File: src/rtl/avalon_port_arbiter.sv
// Arbiter that shares one avalon_mm_master among three requesters (dbg, instr, ext).
// dbg has absolute priority; instr and ext alternate round-robin on simultaneous requests.
// A transaction runs IDLE -> ISSUE -> WAIT -> RESP. It is aborted to RESP with err when the
// WAIT phase lasts TIMEOUT cycles without m_done.
module avalon_port_arbiter #(
    parameter int unsigned width   = 32,
    parameter int unsigned TIMEOUT = 255
) (
    input  logic             CLK,
    input  logic             RST,
    input  logic             req_dbg,
    input  logic             req_instr,
    input  logic             req_ext,
    input  logic             rnw_dbg,
    input  logic             rnw_instr,
    input  logic             rnw_ext,
    input  logic [width-1:0] addr_dbg,
    input  logic [width-1:0] addr_instr,
    input  logic [width-1:0] addr_ext,
    input  logic [width-1:0] wdata_dbg,
    input  logic [width-1:0] wdata_instr,
    input  logic [width-1:0] wdata_ext,
    output logic             done_dbg,
    output logic             done_instr,
    output logic             done_ext,
    output logic [width-1:0] rdata_dbg,
    output logic [width-1:0] rdata_instr,
    output logic [width-1:0] rdata_ext,
    output logic             err,
    output logic             m_start,
    output logic             m_rnw,
    output logic [width-1:0] m_address,
    output logic [width-1:0] m_wdata,
    input  logic             m_done,
    input  logic [width-1:0] m_rdata,
    output logic [1:0]       grant,
    output logic             busy
);

    typedef enum logic [1:0] {StIdle, StIssue, StWait, StResp} state_e;

    localparam logic [7:0] TimeoutCnt = 8'(TIMEOUT);

    state_e           state_q, state_d;
    logic [1:0]       grant_q;
    logic             m_rnw_q;
    logic [width-1:0] m_address_q, m_wdata_q;
    logic [7:0]       cnt_q;
    logic             timeout_q;
    // 1: ext was granted last among instr/ext, 0: instr was.
    logic             last_ie_q;
    logic [width-1:0] rdata_dbg_q, rdata_instr_q, rdata_ext_q;

    logic             any_req;
    logic [1:0]       win;
    logic             sel_rnw;
    logic [width-1:0] sel_addr, sel_wdata;
    logic             timeout_hit;
    logic [2:0]       rd_load;
    logic [width-1:0] rd_val;

    assign any_req     = req_dbg | req_instr | req_ext;
    // The count after this WAIT cycle would equal TIMEOUT.
    assign timeout_hit = ((cnt_q + 8'd1) == TimeoutCnt);

    // Arbitration: pick the winner and mux its transfer attributes.
    always_comb begin
        win = 2'b00;
        if (req_dbg) begin
            win = 2'b01;
        end else if (req_instr && req_ext) begin
            win = last_ie_q ? 2'b10 : 2'b11;
        end else if (req_instr) begin
            win = 2'b10;
        end else if (req_ext) begin
            win = 2'b11;
        end
        sel_rnw   = 1'b0;
        sel_addr  = '0;
        sel_wdata = '0;
        case (win)
            2'b01: begin
                sel_rnw   = rnw_dbg;
                sel_addr  = addr_dbg;
                sel_wdata = wdata_dbg;
            end
            2'b10: begin
                sel_rnw   = rnw_instr;
                sel_addr  = addr_instr;
                sel_wdata = wdata_instr;
            end
            2'b11: begin
                sel_rnw   = rnw_ext;
                sel_addr  = addr_ext;
                sel_wdata = wdata_ext;
            end
            default: begin
                sel_rnw   = 1'b0;
                sel_addr  = '0;
                sel_wdata = '0;
            end
        endcase
    end

    // State register.
    always_ff @(posedge CLK or posedge RST) begin
        if (RST) begin
            state_q <= StIdle;
        end else begin
            state_q <= state_d;
        end
    end

    // Next-state logic; m_done is only honoured in WAIT.
    always_comb begin
        state_d = state_q;
        case (state_q)
            StIdle:  if (any_req) state_d = StIssue;
            StIssue: state_d = StWait;
            StWait:  if (m_done || timeout_hit) state_d = StResp;
            StResp:  state_d = StIdle;
            default: state_d = StIdle;
        endcase
    end

    // Transaction registers: grant, master request, WAIT counter, timeout flag, RR pointer.
    always_ff @(posedge CLK or posedge RST) begin
        if (RST) begin
            grant_q     <= 2'b00;
            m_rnw_q     <= 1'b0;
            m_address_q <= '0;
            m_wdata_q   <= '0;
            cnt_q       <= 8'd0;
            timeout_q   <= 1'b0;
            last_ie_q   <= 1'b1;
        end else begin
            case (state_q)
                StIdle: begin
                    if (any_req) begin
                        grant_q     <= win;
                        m_rnw_q     <= sel_rnw;
                        m_address_q <= sel_addr;
                        m_wdata_q   <= sel_wdata;
                        if (win[1]) last_ie_q <= win[0];
                    end
                end
                StIssue: begin
                    cnt_q     <= 8'd0;
                    timeout_q <= 1'b0;
                end
                StWait: begin
                    if (m_done) begin
                        timeout_q <= 1'b0;
                    end else if (timeout_hit) begin
                        timeout_q <= 1'b1;
                    end else begin
                        cnt_q <= cnt_q + 8'd1;
                    end
                end
                StResp: begin
                    grant_q   <= 2'b00;
                    timeout_q <= 1'b0;
                end
                default: grant_q <= 2'b00;
            endcase
        end
    end

    // Read-data load select: reads only, m_rdata on completion, zero on timeout.
    always_comb begin
        rd_load = 3'b000;
        rd_val  = m_done ? m_rdata : '0;
        if (state_q == StWait && m_rnw_q && (m_done || timeout_hit)) begin
            case (grant_q)
                2'b01:   rd_load = 3'b001;
                2'b10:   rd_load = 3'b010;
                2'b11:   rd_load = 3'b100;
                default: rd_load = 3'b000;
            endcase
        end
    end

    // Per-port read-data holding registers.
    always_ff @(posedge CLK or posedge RST) begin
        if (RST) begin
            rdata_dbg_q   <= '0;
            rdata_instr_q <= '0;
            rdata_ext_q   <= '0;
        end else begin
            if (rd_load[0]) rdata_dbg_q   <= rd_val;
            if (rd_load[1]) rdata_instr_q <= rd_val;
            if (rd_load[2]) rdata_ext_q   <= rd_val;
        end
    end

    // Outputs decoded from state and registers.
    always_comb begin
        m_start     = (state_q == StIssue);
        busy        = (state_q != StIdle);
        done_dbg    = (state_q == StResp) && (grant_q == 2'b01);
        done_instr  = (state_q == StResp) && (grant_q == 2'b10);
        done_ext    = (state_q == StResp) && (grant_q == 2'b11);
        err         = (state_q == StResp) && timeout_q;
        grant       = grant_q;
        m_rnw       = m_rnw_q;
        m_address   = m_address_q;
        m_wdata     = m_wdata_q;
        rdata_dbg   = rdata_dbg_q;
        rdata_instr = rdata_instr_q;
        rdata_ext   = rdata_ext_q;
    end

endmodule
File: config.mk
export PLATFORM = asap7
export DESIGN_NAME = avalon_port_arbiter
export DESIGN_NICKNAME = d
export VERILOG_FILES = /design/src/rtl/avalon_port_arbiter.sv
export SDC_FILE = /design/constraint.sdc
export NUM_CORES = 1
export LEC_CHECK = 0
export BUFFER_PORTS_ARGS = -buffer_cell BUFx4_ASAP7_75t_R
export CELL_PAD_IN_SITES_DETAIL_PLACEMENT = 2
export CELL_PAD_IN_SITES_GLOBAL_PLACEMENT = 2
export CORE_MARGIN = 2
export CORE_UTILIZATION = 29
export CORNER = BC
export DETAILED_ROUTE_END_ITERATION = 8
export PLACE_DENSITY = 0.83
export SYNTH_ARGS = -nofsm -noshare
export SYNTH_HDL_FRONTEND = slang
export SYNTH_SLANG_ARGS = --single-unit
export TNS_END_PERCENT = 1
File: constraint.sdc
# times in ps, capacitances in fF
create_clock -name CLK -period 430 [get_ports CLK]
set_clock_uncertainty 10 [all_clocks]
set_input_delay 21.5 -clock CLK [delete_from_list [all_inputs] [get_ports CLK]]
set_output_delay 21.5 -clock CLK [all_outputs]
set_load 2 [all_outputs]
==> results of run 1 <==
cells in the final DEF, fill, tap and decap left out, types with 3 or more instances in the layout:
| master | n |
|---|---|
| OR5x1 | 3 |
| OR4x1 | 7 |
| BUFx6f | 4 |
| NOR2x1 | 6 |
| AO21x1 | 7 |
| OA21x2 | 70 |
| INVx1 | 179 |
| OA211x2 | 10 |
| BUFx12 | 4 |
| AND3x1 | 7 |
| DFFASRHQNx1 | 175 |
| NAND2x1 | 98 |
| INVx5 | 5 |
| AO32x1 | 65 |
| OR3x1 | 5 |
| AND2x2 | 67 |
| BUFx2 | 535 |
| AO221x1 | 65 |
| BUFx4 | 402 |
| TIEHIx1 | 175 |
| BUFx10 | 16 |
| OAI21x1 | 37 |
| INVx4 | 4 |
| BUFx3 | 4 |
worst paths after layout:
kind	start	endpoint	slack, ps	depth (start not counted)
worst min register to register	rdata_instr[29]	rdata_instr[29]	28	1
max in group asynchronous	RST	rdata_instr[24]	292	5
min in group CLK	m_rdata[31]	rdata_dbg[31]	6	5
worst max register to register	state_q[1]	rdata_dbg[7]	69	5
worst min-delay path	RST	m_wdata[10]	3	4
worst max-delay path	state_q[1]	rdata_dbg[7]	69	5
per-stage QoR:
| stage | power [mW] | setup slack, ps | utilization (%) | area, um2 |
|---|---|---|---|---|
| 2_1_floorplan | 2.30 | 169 | - | 138 |
| 3_3_place_gp | 3.02 | 111 | 40.6 | 178 |
| 3_5_place_dp | 3.04 | 103 | 40.6 | 178 |
| 4_1_cts | 3.81 | 89.6 | 47.1 | 207 |
| 5_1_grt | 4.28 | 58.3 | 50.7 | 222 |
| 6_report | 4.18 | 69.4 | 50.7 | 222 |
cells by family after synthesis:
kind of cell | synth area share [%]
AO/OA/AOI/OAI | 23.6
XOR/XNOR | 0.247
buffers and inverters | 10.8
flip-flops | 51.0
other | 0.0336
AND/OR/NAND/NOR | 14.4
power by group:
part           switching (mW)  internal, mW  total (mW)
Clock                   0.255         0.307       0.562
Sequential              0.266          1.04        1.30
Combinational            1.03          1.29        2.31
cells in the mapped netlist (2+ instances only):
library cell and n:
AND2x2 67, AND3x1 7, AND4x1 2, AND5x1 2, AND5x2 2, AO21x1 7
AO221x1 65, AO32x1 65, BUFx2 39, BUFx3 15, BUFx4f 3, BUFx6f 10
DFFASRHQNx1 175, INVx1 180, INVx2 2, NAND2x1 98, NOR2x1 6, OA211x2 10
OA21x2 70, OAI21x1 37, OR2x2 2, OR3x1 5, OR4x1 7, OR5x1 3
flip-flops by register name, summed over array words and instances, names as in the netlist:
register	count
m_address	32
m_wdata	32
rdata_dbg	32
rdata_ext	32
rdata_instr	32
cnt_q	8
grant	2
state_q	2
last_ie_q	1
m_rnw	1
timeout_q	1
layer usage:
| metal | vias to the layer above | track usage, % | share of wire [%] |
|---|---|---|---|
| M7 | - | 0 | 0 |
| M6 | 0 | 0 | 0 |
| M5 | 2 | 3.31 | 3.7 |
| M4 | 200 | 8.26 | 19 |
| M3 | 1532 | 22.4 | 44 |
| M2 | 8261 | 22.3 | 33 |
| M1 | 4973 | - | - |
critical path: cells and delay by family (launching register included):
family,cells,cell delay [ps]
buf+inv,2,54
simple gates,1,67
compound gates,2,127
flops,1,78
cell type report:
cell class | instances | area, um2 | area share [%]
Tap cell | 154 | 4.49 | 2.02
Multi-Input combinational cell | 463 | 49.7 | 22.3
Tie cell | 175 | 7.65 | 3.44
Sequential cell | 175 | 66.3 | 29.8
Timing Repair Buffer | 944 | 80.9 | 36.4
Inverter | 183 | 8.09 | 3.64
Clock buffer | 22 | 4.48 | 2.01
Clock inverter | 9 | 0.860 | 0.387
timing repair:
action / 4_1_cts / 5_1_grt
hold buffers: 321 / 214
setup buffers: 0 / 0
hold endpoints to repair: 213 / 117
==> impl_metrics.csv, run 1 <==
group,metric,value,unit
sta,holdWs,3.18,ps
grt,grt_pass1_wl,8.81,mm
detailed_routing,drc,0,
grt,grt_max_degree,73,
sta,setup_violations,0,
final_layout,final_cell_count_no_fill,2125,
placed_design,portBuffers,401,
yosys,avgSynthCellArea,0.146,um2
placed_design,dp_hpwl,3.70,mm
yosys,yosysWarningCount,1,
detailed_routing,vias_per_cell,7.04,
yosys,syn_inst,889,
worst_setup_path,worstPathMaxFanout,33,
floorplanning,die_h,25.2,um
floorplanning,row_count,77,
sta,finalHoldViolCount,0,
final_layout,area_delta_synth_final,71.0,%
grt,grt_pass1_vias,13000,
final_layout,drive_above_1_share,57.6,%
sta,period_needed,361,ps
clock_network,cts_tree,"built",
sta,period_share,83.9,%
placed_design,placed_cells,1559,
sta,relSlewSlack,37.5,%
worst_setup_path,worst-endpoint-required,482,ps
clock_network,cts_sinks,175,
yosys,yosysTopAreaCellShare,51.0,%
clock_network,clkTransAtPathRegs,14,ps
sta,tns,0,ps
worst_setup_path,worstSetupPathType,"reg2reg",
yosys,yosys-top-cells-area,"DFFASRHQNx1 (51%), AO221x1 (7.3%), NAND2x1 (6.6%), INVx1 (6.1%), AO32x1 (5.8%)",
detailed_routing,wl_per_cell,3.54,um
floorplanning,start_util,29.6,%
min_path,hold_class,"in2async",
detailed_routing,wirelength,7.52,mm
yosys,synth_ff_type,"DFFASRHQNx1",
sta,fmax,2.77,GHz
power,power_density,18800,mW/mm2
sta,grt_setup_unrepaired,"false",
worst_setup_path,path_cells,"INVx2, AND5x2, OAI21x1, AO32x1, BUFx2",
grt,grt-ovfl-total,0,
detailed_routing,dr_wl_m3,3.30,mm
clock_network,cts-root-buf,"BUFx4",
yosys,synth_top_cell_by_area,"DFFASRHQNx1",
sta,worstMarginPinSlew,200,ps
detailed_routing,dr.pass1.iters,4,
detailed_routing,m4_length,1.44,mm
worst_setup_path,crit_arrival,412,ps
power,leakagePower,121,nW
detailed_routing,drt-m2-wl,2.49,mm
clock_network,cts.repair.resized,0,
grt,gr-usage-all-layers,11.4,%
power,vdd_drop_max,5.44,mV
yosys,synth-seq-area-share,51.0,%
placed_design,gp_congestion,0.567,
run,cap_violations,0,
floorplanning,die-area,634,um2
worst_setup_path,slowest_delay,78,ps
clock_network,insertion_delay,65,ps
clock_network,numCtsBuffers,17,
detailed_routing,vias,15000,
yosys,ys_types,34,
worst_setup_path,worstSetupEndpointType,"flop",
final_layout,diodes,0,
worst_setup_path,startpoint_type,"flop",
yosys,syn-cell-area,130,um2
yosys,synth-async-reset-ratio,100,%
floorplanning,boundaryPins,402,
outcome,status,"finished, final reports clean",
clock_network,clk_path_buf_depth,2,
floorplanning,fp.dieW,25.2,um
final_layout,nNetsFinal,2192,
sta,drv_slew,0,
yosys,ys_ff_latch,175,
floorplanning,coreArea,439,um2
detailed_routing,dr.first_iter.drc_count,297,
clock_network,cts-htree-levels,4,
final_layout,fillerInstances,3024,
worst_setup_path,worst_path_max_delay_cell,"DFFASRHQNx1",
detailed_routing,antenna_left,0,
No activity file was read; power rests on OpenSTA's default activity.
==> inputs of run 2 (changes only) <==
- clock period: 430 -> 315 ps (I/O delays scaled with it)
==> run 2 against run 1 <==
The flow now finishes with violations (hold timing). Die area is the same. Fmax grew 20%. Worst hold slack lost 14 ps. First-iteration DRC count grew 79%. Wire length grew 19%. Register-to-register slack lost 54 ps. Global-route usage grew 0.33 points. Setup slack lost 54 ps. Utilization grew 3.3 points. Critical endpoint is now m_address[11]. Largest power group unchanged.
==> impl_metrics.csv, run 2 (synthesized netlist as in run 1, its figures left out) <==
group,metric,value,unit
sta,holdWs,-10.5,ps
worst_setup_path,r2r_slack,15,ps
grt,grt-ovfl-total,0,
worst_setup_path,r2r_cells,9,
sta,period_needed,300,ps
clock_network,cts_setup_buffers,0,
clock_network,clk_path_buf_depth,2,
outcome,violations,"hold timing",
sta,setup_violations,0,
final_layout,fillerInstances,3196,
worst_setup_path,worst-endpoint-required,355,ps
detailed_routing,vias_per_cell,7.13,
min_path,hold_depth,4,
sta,tns,0,ps
floorplanning,start_util,29.6,%
sta,finalHoldViolCount,4,
final_layout,final_cell_count_no_fill,2323,
detailed_routing,vias,16600,
power,leakagePower,131,nW
clock_network,clkTransAtPathRegs,15,ps
floorplanning,die-area,634,um2
power,vdd_drop_max,7.76,mV
placed_design,pre_cts_slack,81.0,ps
grt,grt_pass1_wl,9.05,mm
placed_design,portBuffers,401,
worst_setup_path,slowest_delay,56,ps
worst_setup_path,path_buf_inv,5,
worst_setup_path,reg2reg_from,"state_q[0]",
placed_design,gp_congestion,0.572,
sta,period_share,95.2,%
run,cap_violations,0,
clock_network,numCtsBuffers,17,
detailed_routing,antenna_left,0,
placed_design,dp_hpwl,3.86,mm
clock_network,cts_tree,"built",
min_path,holdPathEnd,"m_address[20]",
floorplanning,coreArea,439,um2
final_layout,diodes,0,
grt,gr-usage-all-layers,11.8,%
final_layout,nNetsFinal,2389,
detailed_routing,dr.pass1.iters,4,
power,power_density,25800,mW/mm2
sta,worstMarginPinSlew,147,ps
placed_design,placed_cells,1578,
outcome,status,"finished with violations",
grt,grt_max_degree,69,
final_layout,final_common_cell,"BUFx2",
worst_setup_path,worstSetupPathType,"reg2reg",
detailed_routing,wl_per_cell,3.85,um
final_layout,final_cell_mix,"BUFx2 (714), BUFx4 (402), INVx1 (179)",
worst_setup_path,worstSetupEndpointType,"flop",
worst_setup_path,worst_path_max_delay_cell,"DFFASRHQNx1",
worst_setup_path,crit_family,"buffers and inverters",
floorplanning,boundaryPins,402,
sta,drv_slew,0,
worst_setup_path,worstPathMaxFanout,43,
floorplanning,die_h,25.2,um
grt,grt_pass1_vias,13100,
clock_network,ctsHoldBuffers,323,
sta,grt_setup_unrepaired,"false",
clock_network,insertion_delay,71,ps
clock_network,cts.repair.resized,0,
sta,relSlewSlack,54.1,%
min_path,hold_class,"in2reg",
final_layout,area_delta_synth_final,82.3,%
worst_setup_path,path_cells,"BUFx3, NAND2x2, AO21x2, BUFx6f, AO221x1, BUFx2, OA21x2, BUFx2, BUFx2",
sta,setup_slack,15.2,ps
worst_setup_path,startpoint_type,"flop",
floorplanning,row_count,77,
final_layout,final_util,54.0,%
final_layout,ff_latch_area,66.3,um2
worst_setup_path,r2r-end,"m_address[11]",
clock_network,cts-htree-levels,4,
clock_network,cts-root-buf,"BUFx4",
detailed_routing,dr.first_iter.drc_count,531,
worst_setup_path,critPathMostFrequentCell,"BUFx2",
detailed_routing,wirelength,8.94,mm
detailed_routing,drc,0,
floorplanning,fp.dieW,25.2,um
min_path,min_from,"addr_ext[20]",
final_layout,multi_input_area,49.7,um2
sta,fmax,3.34,GHz
final_layout,drive_above_1_share,61.5,%
clock_network,cts_sinks,175,
worst_setup_path,crit_arrival,340,ps
run 2: cell types whose count changed in the layout (fill, tap and decap cells not counted):
cell    delta
BUFx2    +179
BUFx3     +16
INVx3      +4
BUFx6f     +3
INVx4      -2
BUFx12     -1
INVx5      -1
run 2: worst max-delay path by stage:
| stage | to | depth (start not counted) | start | slack (ps) |
|---|---|---|---|---|
| floorplan | last_ie_q | 1 | RST | 59 |
| global placement | m_address[11] | 6 | state_q[0] | 83 |
| detailed placement | m_address[12] | 6 | state_q[0] | 81 |
| CTS | m_start | 5 | state_q[0] | 61 |
| global route | m_address[11] | 9 | state_q[0] | 13 |
| finish | m_address[11] | 9 | state_q[0] | 15 |
run 2: area by class of cell:
type / instances / area share [%]
timing repair buffer: 1141 / 40.4
multi-input combinational: 463 / 20.9
sequential: 175 / 28.0
inverter: 183 / 3.41
clock inverter: 10 / 0.369
clock buffer: 22 / 1.82
tie: 175 / 3.23
tap: 154 / 1.89
run 2: metal layers:
metal	track usage (%)	up-vias	wire length (um)
M2	22.4	8865	2800
M7	0	-	0
M6	0	2	12
M4	9.01	254	2070
M3	22.9	2059	3680
M1	-	5368	-
M5	3.68	10	384
run 2: power by group:
group	internal [mW]	switching [mW]
clock network	0.403	0.369
logic	1.97	1.58
registers	1.42	0.375
run 2: worst register-to-register path: stages (launching register included):
cell and delay (ps):
DFFASRHQNx1 56, BUFx3 34, NAND2x2 21, AO21x2 31
BUFx6f 35, AO221x1 36, BUFx2 14, OA21x2 15
BUFx2 13, BUFx2 14
run 2: through the flow:
step / total power, mW / cell area (um2) / hold WS (ps)
after floorplan: 3.14 / 138 / 8.10
after global placement: 4.13 / 180 / 27.7
after detailed placement: 4.17 / 180 / 28.2
after CTS: 5.18 / 209 / -30.9
after global routing: 6.24 / 237 / -13.8
final: 6.11 / 237 / -10.5
==> inputs of run 3 (changes only) <==
- ABC_AREA: default -> 1
- CORE_UTILIZATION: 29 -> 30
- PLACE_DENSITY: 0.83 -> 0.82
==> run 3 against run 2 <==
The run now ends clean. Global-route usage decreased by 0.17 points. Worst hold slack better by 12 ps. Fmax fell by 2.4%. First-iteration DRC count is 33% lower.
==> impl_metrics.csv, run 3 <==
group,metric,value,unit
run,cap_violations,0,
floorplanning,die-area,719,um2
sta,period_needed,307,ps
clock_network,cts-htree-levels,4,
detailed_routing,dr.first_iter.drc_count,354,
sta,setup_violations,0,
floorplanning,die_h,26.8,um
yosys,synth_common_cells,"INVx1 (192), DFFASRHQNx1 (175), NAND2x1 (107)",
clock_network,insertion_delay,62,ps
placed_design,portBuffers,401,
yosys,ys_ff_latch,175,
yosys,synth_top_cell_by_area,"DFFASRHQNx1",
detailed_routing,wl_per_cell,3.52,um
outcome,status,"finished, final reports clean",
floorplanning,start_util,30.6,%
worst_setup_path,worstPathMaxFanout,33,
clock_network,cts_sinks,175,
sta,fmax,3.25,GHz
power,leakagePower,135,nW
worst_setup_path,worst-endpoint-required,289,ps
final_layout,area_delta_synth_final,59.1,%
power,power_density,23400,mW/mm2
min_path,hold_class,"in2reg",
grt,gr-usage-all-layers,11.6,%
floorplanning,fp.dieW,26.8,um
worst_setup_path,r2r_slack,32,ps
yosys,synth_ff_type,"DFFASRHQNx1",
yosys,syn-cell-area,156,um2
sta,grt_setup_unrepaired,"false",
final_layout,final_common_cell,"BUFx2",
detailed_routing,dr.pass1.iters,4,
clock_network,cts-root-buf,"BUFx8",
yosys,syn_inst,1056,
min_path,min_from,"wdata_ext[0]",
sta,period_share,97.5,%
power,totalPowerFinal,5.81,mW
grt,grt_pass1_vias,14600,
sta,finalHoldViolCount,0,
placed_design,dpl-instance-area,207,um2
final_layout,nNetsFinal,2302,
clock_network,cts_tree,"built",
worst_setup_path,crit_arrival,282,ps
yosys,yosysTopAreaCellShare,42.5,%
placed_design,dp_hpwl,4.24,mm
yosys,synth-seq-area-share,42.5,%
power,vdd_drop_max,7.41,mV
yosys,avgSynthCellArea,0.148,um2
worst_setup_path,reg2reg_from,"last_ie_q",
detailed_routing,wirelength,7.91,mm
sta,tns,0,ps
yosys,yosysWarningCount,1,
clock_network,clkTransAtPathRegs,12,ps
clock_network,cts_setup_buffers,0,
final_layout,drive_above_1_share,52.6,%
yosys,yosysMostFrequentCell,"INVx1",
clock_network,ctsHoldBuffers,358,
yosys,ys_types,25,
clock_network,cts.repair.resized,0,
yosys,synth-async-reset-ratio,100,%
final_layout,final_cell_mix,"BUFx2 (470), BUFx4 (401), INVx1 (188)",
detailed_routing,vias,16000,
sta,worstMarginPinSlew,188,ps
sta,relSlewSlack,41.2,%
detailed_routing,antenna_left,0,
grt,grt_pass1_wl,10.1,mm
worst_setup_path,worstSetupEndpointType,"output pin",
clock_network,numCtsBuffers,17,
worst_setup_path,startpoint_type,"flop",
yosys,yosys-top-cells-area,"DFFASRHQNx1 (43%), NAND3x1 (8.2%), OAI21x1 (7.5%), OA22x2 (6.1%), NAND2x1 (6.0%)",
clock_network,clk_path_buf_depth,2,
worst_setup_path,worstSetupPathType,"reg2out",
placed_design,gp_congestion,0.589,
detailed_routing,vias_per_cell,7.14,
final_layout,diodes,0,
sta,drv_slew,0,
grt,grt_max_degree,67,
detailed_routing,drc,0,
grt,grt-ovfl-total,0,
floorplanning,row_count,83,
worst_setup_path,startpoint,"grant[1]",
floorplanning,coreArea,509,um2
floorplanning,boundaryPins,402,
final_layout,final_area,248,um2
[run 3: cells by family after synthesis]
family	count (synthesis)	share of synthesized area, %
other	1	0.0280
buffers and inverters	279	10.1
XOR/XNOR	2	0.206
flip-flops	175	42.5
AO/OA/AOI/OAI	263	21.4
AND/OR/NAND/NOR	336	25.8
[run 3: layout make-up]
type,count,area (um2)
clock buffers,23,6.53
repair buffers,907,79.4
multi-input cells,601,74.2
flip-flops and latches,175,66.3
well taps,166,4.84
tie cells,175,7.65
fillers,3359,261
inverters,192,8.47
clock inverters,9,0.846
[run 3: worst max-delay path, stage by stage, from the launching register on]
cell	delay, ps
DFFASRHQNx1	54
INVx1	24
NOR2x2	16
BUFx6f	23
AND2x2	38
BUFx4	21
[run 3: routing by layer]
layer / vias to the layer above / track usage, % / wire length (um)
M2: 8906 / 24.0 / 2690
M6: 0 / 0 / 1
M4: 191 / 8.51 / 1410
M1: 5352 / - / -
M5: 4 / 2.44 / 214
M3: 1587 / 22.1 / 3590
M7: - / 0 / 0
[run 3: stage by stage]
stage | instances | utilization [%] | setup WS [ps] | hold slack (ps)
finish | 2248 | 48.7 | 7.73 | 1.62
global route | 2248 | 48.7 | 2.00 | 0.653
CTS | 2136 | 47.1 | 22.4 | -13.8
detailed placement | 1746 | 40.6 | 38.5 | 30.9
global placement | 1746 | 40.6 | 42.8 | 29.7
floorplan | 1230 | - | 59.4 | 21.2
[run 3: worst paths after layout]
check,end,cells after the start
worst min register to register,timeout_q,1
worst max register to register,m_wdata[16],8
worst max-delay path,done_dbg,5
worst min-delay path,m_wdata[0],4
max in group asynchronous,m_address[2],7
min in group asynchronous,cnt_q[3],6
[run 3: power breakdown]
group          leakage [nW]  internal (mW)  switching, mW
Combinational           109           1.57           1.81
Sequential             19.4           1.25          0.174
Clock                  7.16          0.610          0.390
Total                   135           3.44           2.37
